<file path="config.mk">
export PLATFORM = asap7
export DESIGN_NAME = operation_proj_param
export DESIGN_NICKNAME = d
export VERILOG_FILES = /design/src/rtl/operation_proj_param.sv
export SDC_FILE = /design/constraint.sdc
export NUM_CORES = 1
export LEC_CHECK = 0
export BUFFER_PORTS_ARGS = -buffer_cell BUFx2_ASAP7_75t_R
export CORE_MARGIN = 1.5
export CORE_UTILIZATION = 29
export CORNER = BC
export DETAILED_ROUTE_END_ITERATION = 8
export GPL_ROUTABILITY_DRIVEN = 0
export MAX_ROUTING_LAYER = M5
export PLACE_DENSITY = 0.55
export SLEW_MARGIN = 20
export SYNTH_ARGS = -nofsm -noshare
export SYNTH_HDL_FRONTEND = slang
export SYNTH_SLANG_ARGS = --single-unit
export TNS_END_PERCENT = 30
</file>
<file path="constraint.sdc">
# times in ps, capacitances in fF
create_clock -name CLK -period 180 [get_ports CLK]
set_input_delay 18 -clock CLK [delete_from_list [all_inputs] [get_ports CLK]]
set_output_delay 18 -clock CLK [all_outputs]
set_load 3 [all_outputs]
</file>
<file path="src/rtl/operation_proj_param.sv">
// Parametrised projection operator: on a rising ST edge, snapshots IN[SEL]
// and presents it on RES after LAT cycles, using the ST/RD start/ready handshake.
module operation_proj_param #(
  parameter int BW  = 16,
  parameter int NIN = 2,
  parameter int SW  = 1,
  parameter int LAT = 1
) (
  input  logic              CLK,
  input  logic              RST,
  input  logic              ST,
  input  logic [SW-1:0]     SEL,
  input  logic [NIN*BW-1:0] IN,
  output logic              RD,
  output logic [BW-1:0]     RES,
  output logic              ERR
);

  localparam int CW = (LAT > 1) ? $clog2(LAT) : 1;
  localparam logic [SW:0]   NIN_W = (SW+1)'(NIN);
  localparam logic [CW-1:0] CNT_INIT = CW'(LAT - 1);

  typedef enum logic {IDLE, BUSY} state_t;

  state_t        state;
  logic          st_old;
  logic [CW-1:0] cnt;
  logic [BW-1:0] snap;
  logic          snap_err;

  logic          start;
  logic          sel_err;
  logic [BW-1:0] sel_word;

  assign start   = ST & ~st_old;
  assign sel_err = ({1'b0, SEL} >= NIN_W);

  always_comb begin
    sel_word = '0;
    for (int unsigned k = 0; k < NIN; k++) begin
      if (SEL == SW'(k)) sel_word = IN[k*BW +: BW];
    end
  end

  // st_old tracks ST even during reset, so ST held high across reset release is not a start.
  always_ff @(posedge CLK) begin
    st_old <= ST;
    if (RST) begin
      state    <= IDLE;
      RD       <= 1'b1;
      RES      <= '0;
      ERR      <= 1'b0;
      cnt      <= '0;
      snap     <= '0;
      snap_err <= 1'b0;
    end else begin
      case (state)
        IDLE: begin
          if (start) begin
            snap     <= sel_err ? '0 : sel_word;
            snap_err <= sel_err;
            RD       <= 1'b0;
            ERR      <= 1'b0;
            cnt      <= CNT_INIT;
            state    <= BUSY;
          end
        end
        BUSY: begin
          if (cnt == '0) begin
            RES   <= snap;
            ERR   <= snap_err;
            RD    <= 1'b1;
            state <= IDLE;
          end else begin
            cnt <= cnt - CW'(1);
          end
        end
        default: state <= IDLE;
      endcase
    end
  end

endmodule
</file>
# Yosys cells after proc, flatten, opt, wreduce, memory -nomap -nowiden

Index checks and enable logic that the tools add are counted.
W data, S select, Z words.

Flip-flop bits (word level): 37
Bits of input ports: 36
Output and inout bits: 18
Word-level logic and storage cells: 28

Add/subtract/negate cells: 1
Eq/ne operators: 2
Muxes and demuxes: 11
Bitwise operators: 4
Reduce and logical (&&, ||, !) cells: 3

Operators with widths:

| operator              | number |
|---|---|
| $mux W16              | 1 |
| $pmux W1 S2           | 4 |
| $mux W1               | 6 |
| $reduce_and A2 Y1     | 3 |
| $ne A2 B2 Y1 const B  | 2 |
| $not A1 Y1            | 3 |
| $and A1 B1 Y1         | 1 |
| $sub A1 B1 Y1 const B | 1 |

# Logic depth before layout (Yosys ltp)

Depth in word-level cells: 4
Gate-level depth with buffers: 4
Gate-level depth less buffers: 3

# Least setup slack after synthesis

OpenSTA, ideal clock, no wires.

Path type: flip-flop to flip-flop
From: register state
To: register RES[1]
Library setup time: 15.2 ps
Arrival: 118.4 ps
Required time: 164.8 ps
Setup slack: 46.4 ps
Cell stages (with the launch flop): 5
Buffers on the path: 1
Clock period less this slack: 133.6 ps
Cell sequence: DFFHQNx1 INVx3 BUFx3 NAND2x1 OA211x2

Word-level cells in the longest chain between the ends: 1

RTL lines:

| element                     | RTL line | text |
|---|---|---|
| from (decl)                 | 25       | `state_t state;` |
| from (signal assigned)      | 49       | `state <= IDLE;` |
| from (signal assigned)      | 65       | `state <= BUSY;` |
| from (signal assigned)      | 73       | `state <= IDLE;` |
| $reduce_and A2 Y1 (no line) | --       |  |
| to (signal assigned)        | 70       | `RES <= snap;` |
| to (decl)                   | 15       | `output logic [BW-1:0] RES,` |

No other way between the ends.
A chain may end at the register's enable or synchronous reset.

# Final worst setup path

From: register state
To: register RES[3]

The elaborated chain is that of the path after synthesis.

==> impl_table.tex <==
\begin{tabular}{lr}
\hline
Metric & Value \\
\hline
\multicolumn{2}{l}{\textbf{Floorplanning}} \\
Die span in y & 11.8 um \\
Area of the die & 138 sq um \\
Core Rows & 31 \\
Initial core utilization & 0.305 \\
Die outline width & 11.8 um \\
I/O pins & 54 \\
Placeable core region & 72.8 sq um \\
\multicolumn{2}{l}{\textbf{Layout}} \\
Number of filler instances in the final layout & 400 \\
Post-layout net count & 256 \\
Leading cell types in the layout, fill and taps excluded & BUFx2\_ASAP7\_75t\_R (61), DFFHQNx1\_ASAP7\_75t\_R (35), NAND2x1\_ASAP7\_75t\_R (32), OA211x2\_ASAP7\_75t\_R (32), INVx1\_ASAP7\_75t\_R (18) \\
Share of layout cells above drive strength 1 & 0.525 \\
Diodes inserted & 0 \\
Area delta synth->final & 25.3\% \\
Most common cell after layout, fill and taps aside & BUFx2\_ASAP7\_75t\_R \\
\multicolumn{2}{l}{\textbf{Worst setup path}} \\
Required time of the critical path & 210 ps \\
Critical path capture point type & flip-flop \\
WS Path Type & flip-flop to flip-flop \\
Worst Path Max Fanout & 33 \\
Arrival time of the worst setup path & 177 ps \\
Type of origin of the critical path & flip-flop \\
Count of cells along the worst register-to-register path & 3 \\
\multicolumn{2}{l}{\textbf{Detailed routing}} \\
Final routed wire length divided by cell count & 1.51 um \\
Antenna-violating nets left & 0 \\
Number of remaining DRC errors & 0 \\
Vias & 1529 \\
Iteration-0 DRC count of the detailed router & 28 \\
Via-per-instance ratio & 5.40 \\
Detailed-routing iteration count for the pre-antenna-repair pass & 4 \\
Routed wire length & 427 um \\
\multicolumn{2}{l}{\textbf{Yosys}} \\
Post-Synthesis Mean Instance Area & 0.132 sq um \\
Sequential area share after synthesis & 0.459 \\
Total of warnings raised by yosys & 1 \\
Synthesized cell area & 22.2 sq um \\
Net count after synthesis & 204 \\
Netlist cell types & 16 \\
Flops \& latches, synth & 35 \\
Gate Count Post-Synth & 168 \\
\multicolumn{2}{l}{\textbf{Outcome}} \\
Status & complete, no violations \\
\multicolumn{2}{l}{\textbf{Timing}} \\
Clock tree skew after final layout & 3.00 ps \\
Transition time at the pin with the least slew margin & 74.7 ps \\
Sum of negative setup slack & 0 ps \\
Number of slew-limit violations in the final report & 0 \\
Fmax achieved & 6790 MHz \\
Portion of the clock cycle consumed by the worst path in the final layout & 0.818 \\
Final WS setup & 32.7 ps \\
Slew Limit Headroom & 0.767 \\
Count of endpoints failing setup in the final report & 0 \\
Final critical path time including I/O delays and setup & 147 ps \\
RSZ-0062 raised after global routing & no \\
Total count of hold-check failures in the final report & 0 \\
\multicolumn{2}{l}{\textbf{Global routing}} \\
GR Overflow Total & 0 \\
First-pass GRT wire length & 690 um \\
Number of global-route vias before repair & 1510 \\
Overall fraction of global-route tracks in use & 0.0513 \\
Largest net degree at the start of global routing & 34 \\
\multicolumn{2}{l}{\textbf{Placement}} \\
Post-Place Setup Slack & 34.0 ps \\
Sum of net half-perimeters after detailed placement & 321 um \\
IO Port Bufs & 52 \\
\multicolumn{2}{l}{\textbf{Pwr}} \\
LEAKAGE & 0.0171 uW \\
Power per standard cell area & 21500 nW/um\^{}2 \\
VDD IR-drop max & 0.00426 V \\
\multicolumn{2}{l}{\textbf{CTS}} \\
Root buffer selected by CTS & BUFx2\_ASAP7\_75t\_R \\
Register clock-pin slew on the reported worst setup and hold paths & 24 ps \\
Clock sinks & 35 \\
Clock latency reported for the late side of the worst-skew pair & 38 ps \\
Deepest clock path buffer count & 2 \\
H-tree depth & 2 \\
Post-cts resize count & 0 \\
TritonCTS clock tree & built \\
Clock buffer count from CTS & 5 \\
\multicolumn{2}{l}{\textbf{Min path}} \\
Instance count along the most critical hold path & 3 \\
Worst Hold Class & primary input to flip-flop \\
\multicolumn{2}{l}{\textbf{Flow run}} \\
Max-Cap Viols & 0 \\
\hline
\end{tabular}
-- per-stage QoR --
step | hold slack [ps] | area (sq um) | std cells | utilization | power, uW
final | 9.18 | 27.8 | 283 | 0.382 | 600
after global routing | 7.44 | 27.8 | 283 | 0.382 | 620
after CTS | 8.40 | 27.8 | 283 | 0.382 | 604
after detailed placement | 26.4 | 26.9 | 272 | 0.370 | 444
after global placement | 26.2 | 26.9 | 272 | 0.370 | 444
after floorplan | 8.80 | 22.2 | 168 | - | 416
-- kinds of logic after synthesis --
group / Yosys count / synth area share
and+or+nand+nor: 51 / 0.211
buffers and inverters: 32 / 0.0919
DFF: 35 / 0.459
other: 1 / 0.00197
AOI/OAI and AO/OA: 49 / 0.236
-- registers in the layout (all words and copies together), names as in the netlist --
signal  flops
RD          1
RES        16
snap       16
st_old      1
state       1
-- Yosys cell counts (all sizes together) --
library cell,instances,area [sq um]
OA211,32,3.73
AND2,16,1.40
DFFHQN,35,10.2
OR3,1,0.0875
AOI21,1,0.117
INV,20,0.933
NAND3,1,0.292
TIELO,1,0.0437
NAND2,32,2.80
AND4,1,0.102
AO21,16,1.40
BUF,12,1.11
-- power breakdown --
group          switching (uW)  total, uW  internal [uW]
Sequential               12.1        326            313
Combinational            47.7        108           59.8
Clock                    95.6        167           71.0
-- timing repair --
| action | 4_1_cts | 5_1_grt |
|---|---|---|
| setup endpoints to repair | 0 | 0 |
| endpoints found under the hold margin | 3 | 0 |
| hold buffers | 3 | 0 |
| setup buffers | 0 | 0 |
-- routing by layer --
layer	up-vias	GRT usage	wire (um)
M1	657	-	-
M7	-	-	0
M4	30	0.0177	32
M2	769	0.0965	204
M3	73	0.0552	148
M6	0	-	0
M5	0	0.0285	41
-- final cells by class --
cell class                 count  area [sq um]  share of cell area
clock buffer                   8         0.671              0.0241
inverter                      20         0.933              0.0335
multi-input combinational    100          9.93               0.357
sequential                    35          10.2               0.367
tap                           62          1.81              0.0650
tie                            1        0.0437             0.00157
timing repair buffer          57          4.24               0.152
-- worst paths after layout --
| kind | slack (ps) | start | endpoint |
|---|---|---|---|
| min | 9 | RST | RD |
| max reg2reg | 33 | state | RES[3] |
| min reg2reg | 50 | state | state |
| max | 33 | state | RES[3] |
-- worst max-delay path, cell delays in order, from the launching register on --
cell and delay, ps:
DFFHQNx1_ASAP7_75t_R 56, INVx3_ASAP7_75t_R 34, NAND2x1_ASAP7_75t_R 20, OA211x2_ASAP7_75t_R 21
(Power assumes the default switching activity.)
